`src/rtl/seg_round_tracker_if.sv`:
```
// ---------------------------------------------------------------------------
// seg_round_tracker_if
// Groups the game-control and status signals of seg_round_tracker.
//   count_in   : 3-bit free-running value from the upstream 1 Hz counter
//   start      : level, starts or re-arms a game
//   pause      : level, holds the game while high
//   round      : 4-bit completed-wrap count of the current game
//   state      : 2-bit FSM state (IDLE=00, RUN=01, PAUSE=10, DONE=11)
//   wrap_pulse : one-cycle pulse for each counted wrap
//   game_over  : high while state is DONE
//   step_err   : sticky illegal-step flag
// master modport drives the controls, slave modport is the tracker itself.
// ---------------------------------------------------------------------------
interface seg_round_tracker_if;
  logic [2:0] count_in;
  logic       start;
  logic       pause;
  logic [3:0] round;
  logic [1:0] state;
  logic       wrap_pulse;
  logic       game_over;
  logic       step_err;

  modport master (
    output count_in, start, pause,
    input  round, state, wrap_pulse, game_over, step_err
  );

  modport slave (
    input  count_in, start, pause,
    output round, state, wrap_pulse, game_over, step_err
  );
endinterface

```
`src/rtl/seg_round_tracker.sv`:
```
// ---------------------------------------------------------------------------
// seg_round_tracker
// Counts 7->0 wraps of an upstream 0..7 counter as game rounds. A game runs
// until MAX_ROUNDS wraps have been counted, can be paused, and is re-armed
// through IDLE with start.
// Ports:
//   clk_1H : 1 Hz game tick, all state changes on its rising edge
//   reset  : asynchronous, active-high
//   bus    : seg_round_tracker_if.slave (count_in/start/pause in,
//            round/state/wrap_pulse/game_over/step_err out)
// Parameter:
//   MAX_ROUNDS : wraps that end a game, 1..15, default 9
// Optional feature:
//   SEG_ROUND_TRACKER_STEP_CHECK_EN : when defined, flags count_in steps that
//   are neither a hold nor +1 (mod 8) while running. When undefined step_err
//   is tied low and no check logic exists.
// ---------------------------------------------------------------------------
module seg_round_tracker #(
  parameter int MAX_ROUNDS = 9
) (
  input  logic               clk_1H,
  input  logic               reset,
  seg_round_tracker_if.slave bus
);

  typedef enum logic [1:0] {
    IDLE  = 2'b00,
    RUN   = 2'b01,
    PAUSE = 2'b10,
    DONE  = 2'b11
  } state_t;

  localparam logic [3:0] ROUND_LAST = 4'(MAX_ROUNDS - 1);

  state_t     state_q, state_d;
  logic [3:0] round_q, round_d;
  logic       wrap_pulse_q, wrap_pulse_d;
  logic       game_over_q;
  logic [2:0] prev_count;
  logic       prev_valid;
  logic       wrap;

  // A wrap needs a real previous sample, so the first edge after reset can
  // never produce one even if the counter happens to read 0.
  assign wrap = prev_valid && (prev_count == 3'd7) && (bus.count_in == 3'd0);

  // Input history, tracked in every state so wrap detection is ready the
  // moment a game starts.
  always_ff @(posedge clk_1H or posedge reset) begin
    if (reset) begin
      prev_count <= 3'd0;
      prev_valid <= 1'b0;
    end else begin
      prev_count <= bus.count_in;
      prev_valid <= 1'b1;
    end
  end

  // State register.
  always_ff @(posedge clk_1H or posedge reset) begin
    if (reset) state_q <= IDLE;
    else       state_q <= state_d;
  end

  // Next-state logic. The terminal wrap wins over pause; start only matters
  // in IDLE and DONE, and DONE always goes back through IDLE.
  always_comb begin
    state_d = state_q;
    case (state_q)
      IDLE:  if (bus.start) state_d = RUN;
      RUN: begin
        if (wrap && (round_q == ROUND_LAST)) state_d = DONE;
        else if (bus.pause)                  state_d = PAUSE;
      end
      PAUSE: if (!bus.pause) state_d = RUN;
      DONE:  if (bus.start)  state_d = IDLE;
      default: state_d = IDLE;
    endcase
  end

  // Output next values. Only RUN counts wraps, which also covers a wrap on
  // the same edge that pause goes high. round is held in PAUSE, DONE and in
  // IDLE until the next start clears it.
  always_comb begin
    round_d      = round_q;
    wrap_pulse_d = 1'b0;
    case (state_q)
      IDLE: if (bus.start) round_d = 4'd0;
      RUN: begin
        if (wrap) begin
          round_d      = round_q + 4'd1;
          wrap_pulse_d = 1'b1;
        end
      end
      default: ;
    endcase
  end

  // Output registers; game_over is registered from the next state so it
  // lines up with state.
  always_ff @(posedge clk_1H or posedge reset) begin
    if (reset) begin
      round_q      <= 4'd0;
      wrap_pulse_q <= 1'b0;
      game_over_q  <= 1'b0;
    end else begin
      round_q      <= round_d;
      wrap_pulse_q <= wrap_pulse_d;
      game_over_q  <= (state_d == DONE);
    end
  end

`ifdef SEG_ROUND_TRACKER_STEP_CHECK_EN
  logic step_err_q, step_err_d;
  logic step_bad;

  // Legal moves are a hold or +1 mod 8; the 3-bit add wraps 7 to 0.
  assign step_bad = prev_valid && (bus.count_in != prev_count) &&
                    (bus.count_in != (prev_count + 3'd1));

  // Sticky flag: set while running, cleared only when a new game starts.
  always_comb begin
    step_err_d = step_err_q;
    if ((state_q == IDLE) && bus.start)    step_err_d = 1'b0;
    else if ((state_q == RUN) && step_bad) step_err_d = 1'b1;
  end

  // Step error register.
  always_ff @(posedge clk_1H or posedge reset) begin
    if (reset) step_err_q <= 1'b0;
    else       step_err_q <= step_err_d;
  end

  assign bus.step_err = step_err_q;
`else
  assign bus.step_err = 1'b0;
`endif

  assign bus.round      = round_q;
  assign bus.state      = state_q;
  assign bus.wrap_pulse = wrap_pulse_q;
  assign bus.game_over  = game_over_q;

endmodule

```
`src/flat_wrapper.sv`:
```
// flat-port wrapper written by rule: the top's interface ports become plain ports
module seg_round_tracker_flat 
#(
  parameter int MAX_ROUNDS = 9
)
  (clk_1H, reset, bus_count_in, bus_start, bus_pause, bus_round, bus_state, bus_wrap_pulse, bus_game_over, bus_step_err);
  seg_round_tracker_if bus_i ();
  input  logic clk_1H;
  input  logic reset;
  input wire logic [$bits(bus_i.count_in)-1:0] bus_count_in;
  input wire logic [$bits(bus_i.start)-1:0] bus_start;
  input wire logic [$bits(bus_i.pause)-1:0] bus_pause;
  output wire logic [$bits(bus_i.round)-1:0] bus_round;
  output wire logic [$bits(bus_i.state)-1:0] bus_state;
  output wire logic [$bits(bus_i.wrap_pulse)-1:0] bus_wrap_pulse;
  output wire logic [$bits(bus_i.game_over)-1:0] bus_game_over;
  output wire logic [$bits(bus_i.step_err)-1:0] bus_step_err;
  assign bus_i.count_in = bus_count_in;
  assign bus_i.start = bus_start;
  assign bus_i.pause = bus_pause;
  assign bus_round = bus_i.round;
  assign bus_state = bus_i.state;
  assign bus_wrap_pulse = bus_i.wrap_pulse;
  assign bus_game_over = bus_i.game_over;
  assign bus_step_err = bus_i.step_err;
  seg_round_tracker #(.MAX_ROUNDS(MAX_ROUNDS)) u_core (.clk_1H(clk_1H), .reset(reset), .bus(bus_i));
endmodule
```
`config.mk`:
```
export PLATFORM = asap7
export DESIGN_NAME = seg_round_tracker_flat
export DESIGN_NICKNAME = d
export VERILOG_FILES = /design/src/rtl/seg_round_tracker_if.sv /design/src/rtl/seg_round_tracker.sv /design/src/flat_wrapper.sv
export SDC_FILE = /design/constraint.sdc
export NUM_CORES = 1
export LEC_CHECK = 0
export ABC_CLOCK_PERIOD_IN_PS = 190
export BUFFER_PORTS_ARGS = -buffer_cell BUFx4_ASAP7_75t_R
export CORE_UTILIZATION = 47
export CORNER = TC
export DETAILED_ROUTE_END_ITERATION = 7
export GPL_TIMING_DRIVEN = 0
export PLACE_DENSITY = 0.8
export SLEW_MARGIN = 20
export SYNTH_ARGS = -nofsm -noshare
export SYNTH_HDL_FRONTEND = slang
export SYNTH_SLANG_ARGS = --single-unit
```
`constraint.sdc`:
```
# times in ps, capacitances in fF
create_clock -name clk_1H -period 190 [get_ports clk_1H]
set_input_delay 19 -clock clk_1H [delete_from_list [all_inputs] [get_ports clk_1H]]
set_output_delay 19 -clock clk_1H [all_outputs]
set_load 10 [all_outputs]
```
Word level (Yosys, flattened, before mapping)
Index checks and enable logic that the tools add are counted.
{"block": "op_classes", "n_addsub": 1, "n_eq_ne": 8, "mux": 11, "n_reduce_logical": 7}
{"cell": "$mux 2", "n": 5}
{"cell": "$mux 4", "n": 2}
{"cell": "$pmux 2 s4", "n": 1}
{"cell": "$pmux 4 s2", "n": 1}
{"cell": "$eq 2x2->1 const B", "n": 3}
{"cell": "$add 4x1->4 const B", "n": 1}
{"cell": "$eq 4x4->1 const B", "n": 1}
{"cell": "$eq 3x3->1 const B", "n": 1}
{"cell": "$logic_and 1x1->1", "n": 3}
{"cell": "$logic_not 3->1", "n": 1}
{"cell": "$reduce_and 3->1", "n": 1}
{"cell": "$eq 2x1->1 const B", "n": 1}
{"cell": "$logic_not 2->1", "n": 1}
{"cell": "$mux 1", "n": 2}
{"cell": "$ne 2x1->1 const B", "n": 1}
{"cell": "$ne 2x2->1 const B", "n": 1}
{"cell": "$reduce_bool 2->1", "n": 1}
{"block": "totals", "ff_bits": 12, "inputBits": 7, "output_inout_bits": 9, "word_cells": 33}

Longest topological paths before layout
Gate-level depths: netlist of run 1.
{"block": "logic_depth", "word_depth": 7, "ltp_mapped": 5, "ltp_nobuf": 4}

Worst setup path after synthesis of run 1
No wires, ideal clock.
{"block": "synth_timing", "path_kind": "reg2reg", "from": "reg u_core.round_q[0] (netlist: u_core.bus.round[0])", "to": "reg u_core.state_q[0] (netlist: u_core.bus.state[0])", "setup_ps": 28.6, "arrival_ps": 233.6, "required_time_ps": 161.4, "setup_slack_ps": -72.2, "path_stages_with_launch": 5, "path_buffers": 0, "period_less_slack_ps": 262.2, "path_cell_list": "DFFASRHQNx1 -> INVx1 -> OR4x1 -> OR3x1 -> AOI22x1"}
{"block": "synth_via", "elab_chain_len": 4}
{"element": "start, declared", "line_no": "seg_round_tracker.sv:36", "text": "logic [3:0] round_q, round_d;"}
{"element": "start signal, assigned", "line_no": "seg_round_tracker.sv:107", "text": "round_q <= round_d;"}
{"element": "$eq 4x4->1", "line_no": "seg_round_tracker.sv:72", "text": "if (wrap && (round_q == ROUND_LAST)) state_d = DONE;"}
{"element": "$logic_and 1x1->1", "line_no": "seg_round_tracker.sv:72"}
{"element": "$mux 2", "line_no": "seg_round_tracker.sv:72"}
{"element": "$pmux 2 s4", "line_no": "seg_round_tracker.sv:69", "text": "case (state_q)"}
{"element": "via u_core.state_d[0]", "line_no": "seg_round_tracker.sv:35", "text": "state_t state_q, state_d;"}
{"element": "end signal, assigned", "line_no": "seg_round_tracker.sv:62", "text": "else state_q <= state_d;"}
{"element": "end, declared", "line_no": "seg_round_tracker.sv:35"}
The timed path passes the listed nets, and every way through them passes these cells.
A chain may end at the register's enable or synchronous reset.

Worst setup path after layout of run 1
{"block": "layout_timing", "from": "reg u_core.state_q[1] (netlist: u_core.bus.state[1])", "to": "reg u_core.round_q[0] (netlist: u_core.bus.round[0])"}
{"block": "layout_via", "elab_chain_len": 3, "word_cells_on_any_way": 7, "classes_between": "eq/ne: 3; mux: 1; reduce/logical: 3"}
{"element": "$eq 2x1->1 / $logic_not 2->1 (equally long branches)", "line_no": "seg_round_tracker.sv:87", "text": "case (state_q)"}
{"element": "$ne 2x1->1 (no line), or another cell as far along"}
{"element": "$reduce_and 3->1 (no line)"}
Several ways; a longest one is shown, not always the timed one.

==> summary by stage, run 1 <==
Detailed routing
The first TritonRoute pass finished after 2 iterations. The total number of vias is 762. In this run the remaining antenna-violating nets after routing total 0. The detailed router used layers up to and including M5. After detailed routing, the M3 layer carries ~83 um of wire. The initial detailed-routing violation count is 8.

The ratio of routed vias to standard cells is between 5 and 6. Wires add up to 176 um. The remaining design rule violation count is 0. After detailed routing, the average wire length per cell comes to between 1 and 1.5 um. The total routed wire length on the M2 layer is 59 um. The routed length on M4 is 21 um.

CTS
The sink count of the clock tree is 12. The clock latency at the later pin of the worst-skew pair is 41 ps. TritonCTS created 3 clock buffers. TritonCTS built the clock tree. The maximum root-to-sink buffer count is 2. CTS built an H-tree with a depth of 1.

The CTS clock-pin slew for the worst setup and hold paths is 23 ps. The clock root buffer is BUFx2_ASAP7_75t_R.

Placed design
Buffers placed on the I/O ports in this run total 14. In this run, placement finished with an instance count of between 100 and 150. Prior to clock tree synthesis, the placed netlist has a worst setup slack of -32.3 ps. Detailed placement ended at an HPWL of 110 um. The congestion estimate from routability-driven global placement came to 0.495.

Logic synthesis
After synthesis, the share of flip-flops with an asynchronous set or reset is 1.00. The post-synthesis area per instance is between 0.1 and 0.15 um^2. The cell type contributing the most total cell area after synthesis is DFFASRHQNx1_ASAP7_75t_R. In the synthesized netlist the dominant register cell turns out to be DFFASRHQNx1_ASAP7_75t_R. The most frequently used cell type in the post-synthesis netlist is DFFASRHQNx1_ASAP7_75t_R.

Yosys attributes the largest share of cell area to DFFASRHQNx1_ASAP7_75t_R (52%), OR3x1_ASAP7_75t_R (6.0%), INVx1_ASAP7_75t_R (5.0%). After technology mapping, the gate count stands at 61. Of the post-synthesis cell area, the dominant cell type holds 0.519. The commonest cells after synthesis are DFFASRHQNx1_ASAP7_75t_R (12), INVx1_ASAP7_75t_R (10), OR3x1_ASAP7_75t_R (6), NOR2x1_ASAP7_75t_R (4), AO21x1_ASAP7_75t_R (3). The count of yosys warnings during synthesis is 1. The synthesized design contains 12 register bits.

The register area share after synthesis is 0.519. The synthesized netlist contains 24 unique library cells. The synthesized area is 8.76 um^2.

Worst setup path
The signal arrival time at the worst endpoint is 245 ps. The class of the most critical setup path is reg -> reg. The critical path startpoint category is a flip-flop. The number of buffers and inverters on the critical path is 3.

The cell family contributing the most delay on the critical path is flip-flops. The largest single stage delay on the critical path is between 70 and 80 ps. The worst-path maximum fanout is 6. STA classifies the critical path endpoint as a flip-flop. The required time of the worst setup path is 215 ps. The critical path's slowest cell is DFFASRHQNx1_ASAP7_75t_R. The signal on the critical path passes through INVx4 -> OR4x2 -> BUFx3 -> INVx2 -> AO21x1.

STA
The final worst slack is -30.7 ps. The final setup violation count is 9. The worst path in the final design needs a cycle of 221 ps, including I/O delays and setup.

The setup TNS after final layout is -197 ps. The number of max-slew violations in the final report is 0. The normalized max-slew margin is 0.687. The number of hold-slack violations in the final timing report came to 0. In the finished design, the share of the clock period the worst path needs comes to 1.16. The final worst clock skew is approximately 2.7 ps. Setup repair after global routing could not meet its margin everywhere.

The transition time at the pin with the least slew margin is 100 ps. The maximum achievable frequency is 4.53 GHz.

Global routing
Entering global routing, the biggest net connects 13 pins. The residual overflow from global routing is 0. The wire length of the first global-routing pass is 271 um. The via count of the first global-routing pass is around 660. For this run, the total global-route usage over all layers was measured as 0.0521.

Layout
The diode insertion count for antenna repair is 0. The end-of-flow core utilization is 0.808. The layout cell share with drive strength beyond 1 is 0.495. The area growth from synthesis to final layout is 59.4%. The post-route non-filler standard cell count is 139. The count of filler cells inserted in the layout is 79. In the final design database the tool counted 117 nets.

Worst hold path
The type of the tightest min-delay check is in -> reg.

Die
From bottom edge to top edge, the die measures approximately 6.3 um. The boundary pin count is 16. The initialized floorplan defines 15 standard-cell rows.

The floorplan step defined a die boundary enclosing ~40 um^2. The starting utilization of the core area is 0.507. The die is 6.32 um wide. The floorplan step defined a core boundary enclosing about 17 um^2.

Flow run
The number of maximum-capacitance constraint violations is 0.

Status
The final reports fail on setup timing. The flow ran to the end, but the final reports show violations.

Pwr
For this design the ratio of total power to cell area is between 20000 and 30000 nW/um^2. The largest voltage drop on the vdd net is 7.55 mV. The leakage power total is 12.1 nW. The design draws 0.000361 W.
## cells by family after synthesis
kind of cell,share of synthesized area
compound gates,0.170
buf+inv,0.0782
flops,0.519
other cells,0.00998
simple gates,0.223
## placed cells by master (no fill, tap or decap), types with 3 or more instances in the layout
master	Yosys	layout
OR3x1_ASAP7_75t_R	6	5
AO21x1_ASAP7_75t_R	3	3
INVx1_ASAP7_75t_R	10	5
BUFx4_ASAP7_75t_R	0	11
NOR2x1_ASAP7_75t_R	4	4
BUFx3_ASAP7_75t_R	0	13
INVx3_ASAP7_75t_R	0	3
BUFx6f_ASAP7_75t_R	0	3
TIEHIx1_ASAP7_75t_R	1	13
DFFASRHQNx1_ASAP7_75t_R	12	12
BUFx2_ASAP7_75t_R	1	8
## worst paths after layout
check	start	to	slack (ps)	cells after the start
max	u_core.bus.state[1]	u_core.bus.round[0]	-31	5
min	bus_count_in[2]	u_core.prev_count[2]	1	2
max reg2reg	u_core.bus.state[1]	u_core.bus.round[0]	-31	5
min reg2reg	u_core.bus.round[3]	u_core.bus.round[3]	80	1
max in group asynchronous	reset	u_core.bus.wrap_pulse	163	2
min in group asynchronous	reset	u_core.bus.game_over	3	2
## power breakdown
part           leakage, nW  switching, W  internal (W)   total, W
Sequential            2.00     0.0000118     0.0000752  0.0000870
Combinational         9.61      0.000111      0.000104   0.000215
Clock                0.443     0.0000255     0.0000337  0.0000591
## stage by stage
step / hold WS, ps / area [um^2]
global placement: 32.2 / 11.7
detailed placement: 32.3 / 11.7
finish: 1.19 / 14.0
CTS: 1.03 / 13.3
global route: -0.269 / 14.0
floorplan: 8.62 / 9.42
## metal layers
layer,vias up,GRT usage
M4,15,0.0227
M1,284,-
M6,0,0
M7,-,0
M2,389,0.113
M3,74,0.0930
M5,0,0.0295
## sequential cells by signal, summed over array words and instances (netlist names)
name,count
u_core.bus.round,4
u_core.prev_count,3
u_core.bus.state,2
u_core.bus.game_over,1
u_core.bus.wrap_pulse,1
u_core.prev_valid,1
## area by class of cell
class,count,area (um^2),area share
flip-flops and latches,12,4.55,0.326
multi-input cells,34,3.46,0.247
repair buffers,32,3.22,0.231
well taps,30,0.875,0.0626
inverters,11,0.642,0.0459
tie cells,14,0.612,0.0438
clock buffers,4,0.394,0.0282
plain buffers,2,0.219,0.0157
## what timing repair did
action	CTS	global route
hold buffers	3	1
setup buffers	7	7
hold endpoints to repair	3	1
gates resized for setup	9	2
endpoints found under the setup margin	12	11
pin swaps	7	4
Note: power is estimated with default switching activity, not from simulation.
==> run 2, diff against run 1 <==
--- a/config.mk
+++ b/config.mk
@@ -6,7 +6,7 @@
 export NUM_CORES = 1
 export LEC_CHECK = 0
 export ABC_CLOCK_PERIOD_IN_PS = 190
-export BUFFER_PORTS_ARGS = -buffer_cell BUFx4_ASAP7_75t_R
+export BUFFER_PORTS_ARGS = -buffer_cell BUFx2_ASAP7_75t_R
 export CORE_UTILIZATION = 47
 export CORNER = TC
 export DETAILED_ROUTE_END_ITERATION = 7
==> summary by stage, run 2 (synthesized netlist as in run 1, its figures left out) <==
STA
The number of max-slew violations in the final report is 0 (unchanged). RSZ-0062 raised after global routing: true (unchanged). The final worst slack is -35.1 ps (was -30.7 ps). The final setup violation count is 7 (was 9). The final worst-path cycle share is 1.18 (was 1.16). The worst-case hold slack came to 4.41 ps (was 1.19 ps).

The minimum clock period came to 225 ps (was 221 ps). The final worst clock skew is 2.62 ps (was 2.72 ps). The number of hold-slack violations in the final timing report is 0 (unchanged). The normalized max-slew margin is 0.691 (was 0.687). The transition time at the pin with the least slew margin is 98.9 ps (was 100 ps). The maximum achievable frequency is 4.44 GHz (was 4.53 GHz).

The setup TNS after final layout was -162 ps (was -197 ps).

CTS
The total clock buffers created by CTS came to 3 (unchanged). The sink count of the clock tree is 12 (unchanged). The H-tree level count is 1 (unchanged). The clock latency at the later pin of the worst-skew pair is 41 ps (about the same). The clock root buffer is BUFx2_ASAP7_75t_R (unchanged).

The TritonCTS clock tree is built (unchanged). The maximum root-to-sink buffer count is 2 (unchanged). The CTS clock-pin slew for the worst setup and hold paths is 23 ps (about the same).

Worst hold path
The start point of the worst min-delay path is bus_pause (was bus_count_in[2]). The hold path endpoint is u_core.bus.state[1] (was u_core.prev_count[2]). The type of the tightest min-delay check is in -> reg (unchanged). The number of instances on the worst hold path is 3 (was 2).

Worst setup path
The number of buffers and inverters on the critical path is 0 (was 3). The critical path's slowest cell is DFFASRHQNx1_ASAP7_75t_R (unchanged). The category of cells accounting for the largest share of critical-path delay is simple AND/OR/NAND/NOR gates (was flip-flops).

The critical path startpoint category is a flip-flop (unchanged). The slack of the worst reg-to-reg path came to -35 ps (was -31 ps). The signal arrival time at the worst endpoint was 262 ps (was 245 ps). The worst-path maximum fanout is 6 (unchanged). The required time of the worst setup path came to 227 ps (was 215 ps). The number of cells on the worst reg-to-reg path is 4 (was 5). The biggest cell delay along the critical path is 60 ps (was 78 ps). The startpoint of the most critical register-to-register path is u_core.prev_count[1] (was u_core.bus.state[1]). The reg-to-reg critical path endpoint is u_core.bus.round[3] (was u_core.bus.round[0]).

The class of the most critical setup path is reg -> reg (unchanged). The endpoint type of the worst setup path is a flip-flop (unchanged). Worst path cell trace: OR4x1 -> OR4x2 -> OA211x2 -> AO21x2 (was INVx4 -> OR4x2 -> BUFx3 -> INVx2 -> AO21x1).

Die
The horizontal die dimension is 6.32 um (unchanged). The starting utilization of the core area is 0.507 (unchanged). The die outline area is 39.9 um^2 (unchanged). The core outline area was 17.3 um^2 (unchanged). The die outline height is 6.32 um (unchanged). The number of rows in the core area was 15 (unchanged). The boundary pin count is 16 (unchanged).

Pwr
The largest voltage drop on the vdd net came to 8.83 mV (was 7.55 mV). The leakage power total is 10.8 nW (was 12.1 nW). The power after layout was 0.000337 W (was 0.000361 W). The ratio of total power to cell area was 25300 nW/um^2 (was 25800 nW/um^2).

Layout
The number of flip-flops under the largest register name is 4 (unchanged). The layout cell share with drive strength beyond 1 is 0.462 (was 0.495). The area growth from synthesis to final layout is 51.6% (was 59.4%). Most frequent cells in the layout: BUFx2_ASAP7_75t_R (19), TIEHIx1_ASAP7_75t_R (13), DFFASRHQNx1_ASAP7_75t_R (12), BUFx3_ASAP7_75t_R (9), OR3x1_ASAP7_75t_R (6) (was BUFx3_ASAP7_75t_R (13), TIEHIx1_ASAP7_75t_R (13), DFFASRHQNx1_ASAP7_75t_R (12), BUFx4_ASAP7_75t_R (11), BUFx2_ASAP7_75t_R (8)). The net count of the finished layout is 112 (was 117). The diode insertion count for antenna repair was 0 (unchanged). The most frequent standard cell in the layout excluding fill and tap cells is BUFx2_ASAP7_75t_R.

Global routing
The wire length of the first global-routing pass was 284 um (was 271 um). The via count of the first global-routing pass was 700 (was 656). The combined global-route utilization of all metal layers was 0.0551 (was 0.0521).

The largest net degree at the start of global routing is 13 (unchanged). The residual overflow from global routing is 0 (unchanged).

Status
Failing checks: setup timing (unchanged). Run status: complete, but fails checks (unchanged).

Detailed routing
The average routed wire per standard cell is 1.30 um (was 1.27 um). The ratio of routed vias to standard cells came to 5.44 (was 5.48). The routed wire length was 174 um (was 176 um). The number of nets still failing antenna checks after routing is 0 (unchanged). The remaining design rule violation count came to 0 (unchanged). The initial detailed-routing violation count was 3 (was 8). The number of optimization iterations in the first detailed-route pass came to 2 (unchanged). The total number of vias is 729 (was 762).

Placed design
The number of buffers inserted by port buffering is 14 (unchanged). The routability congestion estimate is 0.500 (was 0.495). The placed wire-length estimate is 114 um (was 110 um).

Flow run
The number of maximum-capacitance constraint violations is 0 (unchanged).
## run 2: cell types whose count changed in the layout (fill, tap and decap cells not counted), moves of 2 or more
cell,before,now
BUFx4_ASAP7_75t_R,11,0
BUFx2_ASAP7_75t_R,8,19
BUFx6f_ASAP7_75t_R,3,1
BUFx3_ASAP7_75t_R,13,9
## run 2: area by class of cell
type | instances | area, um^2
clock buffer | 4 | 0.394
inverter | 11 | 0.671
tie | 14 | 0.612
timing repair buffer | 27 | 2.52
multi-input combinational | 34 | 3.44
fill | 90 | 3.99
buffer | 2 | 0.219
sequential | 12 | 4.55
tap | 30 | 0.875
## run 2: worst min-delay path, delay by kind of cell
family	cells	cell delay [ps]
AO/OA/AOI/OAI	2	23
buffers and inverters	1	18
## run 2: worst max path at each step
stage	start	endpoint	slack, ps	cells after the start
after floorplan	u_core.bus.round[0]	u_core.bus.state[1]	-41	4
after global placement	u_core.bus.state[1]	u_core.bus.round[1]	-33	4
after detailed placement	u_core.bus.state[1]	u_core.bus.round[1]	-33	4
after CTS	u_core.prev_count[1]	u_core.bus.round[3]	-32	4
after global routing	u_core.prev_count[1]	u_core.bus.round[3]	-41	4
final	u_core.prev_count[1]	u_core.bus.round[3]	-35	4
## run 2: routing by layer
layer	track usage	routed length, um
M2	0.111	63
M6	0	0
M7	0	0
M3	0.112	84
M5	0.0242	8
M4	0.0227	17
## run 2: per-stage QoR
stage,worst slack (ps),instance area [um^2],util,std cells
2_1_floorplan,-41.3,9.42,-,73
3_3_place_gp,-32.7,11.3,0.655,117
4_1_cts,-31.7,12.9,0.744,133
6_report,-35.1,13.3,0.769,134
5_1_grt,-40.7,13.3,0.769,134
3_5_place_dp,-32.7,11.3,0.655,117
## run 2: repair_timing
| item | in CTS | in global routing |
|---|---|---|
| endpoints found under the setup margin | 12 | 14 |
| hold endpoints to repair | 15 | 0 |
| setup buffers | 5 | 1 |
| pin swaps | 6 | 0 |
| hold buffers | 7 | 0 |
| resized for setup | 9 | 8 |
## run 2: power breakdown
part	internal, W	leakage, nW	total [W]	switching, W
logic	0.0000818	8.31	0.000193	0.000111
registers	0.0000752	2.00	0.0000855	0.0000103
clock network	0.0000337	0.443	0.0000584	0.0000248
==> run 3, diff against run 2 <==
--- a/config.mk
+++ b/config.mk
@@ -7,12 +7,11 @@
 export LEC_CHECK = 0
 export ABC_CLOCK_PERIOD_IN_PS = 190
 export BUFFER_PORTS_ARGS = -buffer_cell BUFx2_ASAP7_75t_R
-export CORE_UTILIZATION = 47
+export CORE_UTILIZATION = 28
 export CORNER = TC
 export DETAILED_ROUTE_END_ITERATION = 7
 export GPL_TIMING_DRIVEN = 0
-export PLACE_DENSITY = 0.8
-export SLEW_MARGIN = 20
+export PLACE_DENSITY = 0.55
 export SYNTH_ARGS = -nofsm -noshare
 export SYNTH_HDL_FRONTEND = slang
 export SYNTH_SLANG_ARGS = --single-unit
==> summary by stage, run 3 (synthesized netlist as in run 1, its figures left out) <==
Layout
The post-route non-filler standard cell count is 152 (was 134). The diode insertion count for antenna repair was 0 (unchanged). The net count of the finished layout came to 120 (was 112). The area growth from synthesis to final layout is 59.9% (was 51.6%).

Most frequent cells in the layout: BUFx2_ASAP7_75t_R (22), BUFx3_ASAP7_75t_R (13), TIEHIx1_ASAP7_75t_R (13), DFFASRHQNx1_ASAP7_75t_R (12), OR3x1_ASAP7_75t_R (6) (was BUFx2_ASAP7_75t_R (19), TIEHIx1_ASAP7_75t_R (13), DFFASRHQNx1_ASAP7_75t_R (12), BUFx3_ASAP7_75t_R (9), OR3x1_ASAP7_75t_R (6)). The most frequent standard cell in the layout excluding fill and tap cells is BUFx2_ASAP7_75t_R (unchanged). The number of flip-flops under the largest register name is 4 (unchanged). The layout cell share with drive strength beyond 1 is 0.500 (was 0.462).

STA
The final worst clock skew is 2.54 ps (was 2.62 ps). The number of max-slew violations in the final report came to 0 (unchanged). RSZ-0062 raised after global routing: true (unchanged). The final worst slack is -27.1 ps (was -35.1 ps). The worst-case hold slack was 2.30 ps (was 4.41 ps).

The number of hold-slack violations in the final timing report came to 0 (unchanged). The normalized max-slew margin is 0.687 (was 0.691). The minimum clock period came to 217 ps (was 225 ps). The maximum achievable frequency is 4.61 GHz (was 4.44 GHz). The final setup violation count is 9 (was 7). The transition time at the pin with the least slew margin is 100 ps (was 98.9 ps). The final worst-path cycle share came to 1.14 (was 1.18).

Detailed routing
The number of optimization iterations in the first detailed-route pass was 2 (unchanged). The remaining design rule violation count is 0 (unchanged). The total number of vias is 723 (was 729).

The routed wire length is 169 um (was 174 um). The number of nets still failing antenna checks after routing is 0 (unchanged). The ratio of routed vias to standard cells is 4.76 (was 5.44). The initial detailed-routing violation count is 7 (was 3).

The average routed wire per standard cell is 1.11 um (was 1.30 um).

CTS
The sink count of the clock tree was 12 (unchanged). The clock latency at the later pin of the worst-skew pair came to 41 ps (about the same). The clock root buffer was BUFx2_ASAP7_75t_R (unchanged). The maximum root-to-sink buffer count is 2 (unchanged). The total clock buffers created by CTS was 3 (unchanged). The TritonCTS clock tree was built (unchanged). The CTS clock-pin slew for the worst setup and hold paths is 23 ps (about the same). The H-tree level count is 1 (unchanged).

Pwr
The ratio of total power to cell area was 25400 nW/um^2 (was 25300 nW/um^2). The leakage power total was 11.0 nW (was 10.8 nW). The largest voltage drop on the vdd net is 7.57 mV (was 8.83 mV).

Worst setup path
The class of the most critical setup path is reg -> reg (unchanged). The signal arrival time at the worst endpoint is 254 ps (was 262 ps). The required time of the worst setup path was 227 ps (about the same). The critical path startpoint category is a flip-flop (unchanged). The number of cells on the worst reg-to-reg path is 4 (unchanged).

The endpoint type of the worst setup path is a flip-flop (unchanged). The slack of the worst reg-to-reg path came to -27 ps (was -35 ps). The worst-path maximum fanout is 6 (unchanged).

Global routing
The largest net degree at the start of global routing is 13 (unchanged). The wire length of the first global-routing pass is 279 um (was 284 um). The residual overflow from global routing is 0 (unchanged). The via count of the first global-routing pass was 683 (was 700). The combined global-route utilization of all metal layers is 0.0369 (was 0.0551).

Status
Failing checks: setup timing (unchanged). Run status: complete, but fails checks (unchanged).

Flow run
The number of maximum-capacitance constraint violations is 0 (unchanged).

Die
The core outline area came to 30.0 um^2 (was 17.3 um^2). The starting utilization of the core area is 0.292 (was 0.507). The die outline area is 57.7 um^2 (was 39.9 um^2). The die outline height came to 7.59 um (was 6.32 um). The horizontal die dimension was 7.59 um (was 6.32 um). The boundary pin count was 16 (unchanged). The number of rows in the core area is 20 (was 15).

Worst hold path
The number of instances on the worst hold path is 3 (unchanged). The type of the tightest min-delay check is in -> reg (unchanged).

Placed design
The routability congestion estimate is 0.457 (was 0.500). The placed wire-length estimate came to 119 um (was 114 um). The placed cell count is 127 (was 117).

The number of buffers inserted by port buffering came to 14 (unchanged).
==> run 3: cell types whose count changed in the layout (fill, tap and decap cells not counted), sizes merged <==
cell	previous run	this run
BUF	33	41
==> run 3: worst max-delay path, cell delays in order, from the launching register on <==
cell and delay, ps:
DFFASRHQNx1_ASAP7_75t_R 58, OR4x1_ASAP7_75t_R 38, OR4x2_ASAP7_75t_R 55, OA211x2_ASAP7_75t_R 36, AO21x2_ASAP7_75t_R 26
==> run 3: area by class of cell <==
cell class	count	area (um^2)
plain buffers	2	0.219
clock buffers	4	0.394
fillers	170	16.0
inverters	11	0.627
multi-input cells	34	3.44
flip-flops and latches	12	4.55
well taps	40	1.17
tie cells	14	0.612
repair buffers	35	3.00
==> run 3: stage by stage <==
step | area, um^2 | util | power [W] | TNS, ps | worst slack (ps)
after floorplan | 9.42 | - | 0.000207 | -226 | -41.3
after global placement | 11.6 | 0.386 | 0.000231 | -172 | -34.3
after detailed placement | 11.6 | 0.386 | 0.000231 | -170 | -34.6
after CTS | 13.1 | 0.437 | 0.000312 | -166 | -30.4
after global routing | 14.0 | 0.467 | 0.000367 | -196 | -30.0
final | 14.0 | 0.467 | 0.000357 | -160 | -27.1
==> run 3: power by group <==
| group | switching (W) | internal [W] | leakage, nW |
|---|---|---|---|
| clock network | 0.0000249 | 0.0000337 | 0.443 |
| logic | 0.000112 | 0.000101 | 8.55 |
| registers | 0.0000105 | 0.0000752 | 2.00 |
==> run 3: final timing paths <==
| kind | from | end |
|---|---|---|
| max | u_core.prev_count[1] | u_core.bus.round[3] |
| min | bus_pause | u_core.bus.state[1] |
| max reg2reg | u_core.prev_count[1] | u_core.bus.round[3] |
| min reg2reg | u_core.bus.state[0] | u_core.bus.state[0] |
| max in group asynchronous | reset | u_core.bus.round[1] |
| min in group asynchronous | reset | u_core.bus.round[2] |
==> run 3: layer usage <==
layer / track usage / share of wire / routed length, um
M7: 0 / 0 / 0
M6: 0 / 0 / 0
M5: 0.0182 / 0.053 / 9
M4: 0.0150 / 0.059 / 10
M2: 0.0761 / 0.39 / 66
M3: 0.0727 / 0.49 / 82
==> run 3: repair_timing <==
item,in CTS,in global routing
gates resized for setup,8,3
endpoints found under the hold margin,15,0
pin swaps,6,1
setup endpoints to repair,12,11
hold buffers,7,0
setup buffers,5,9
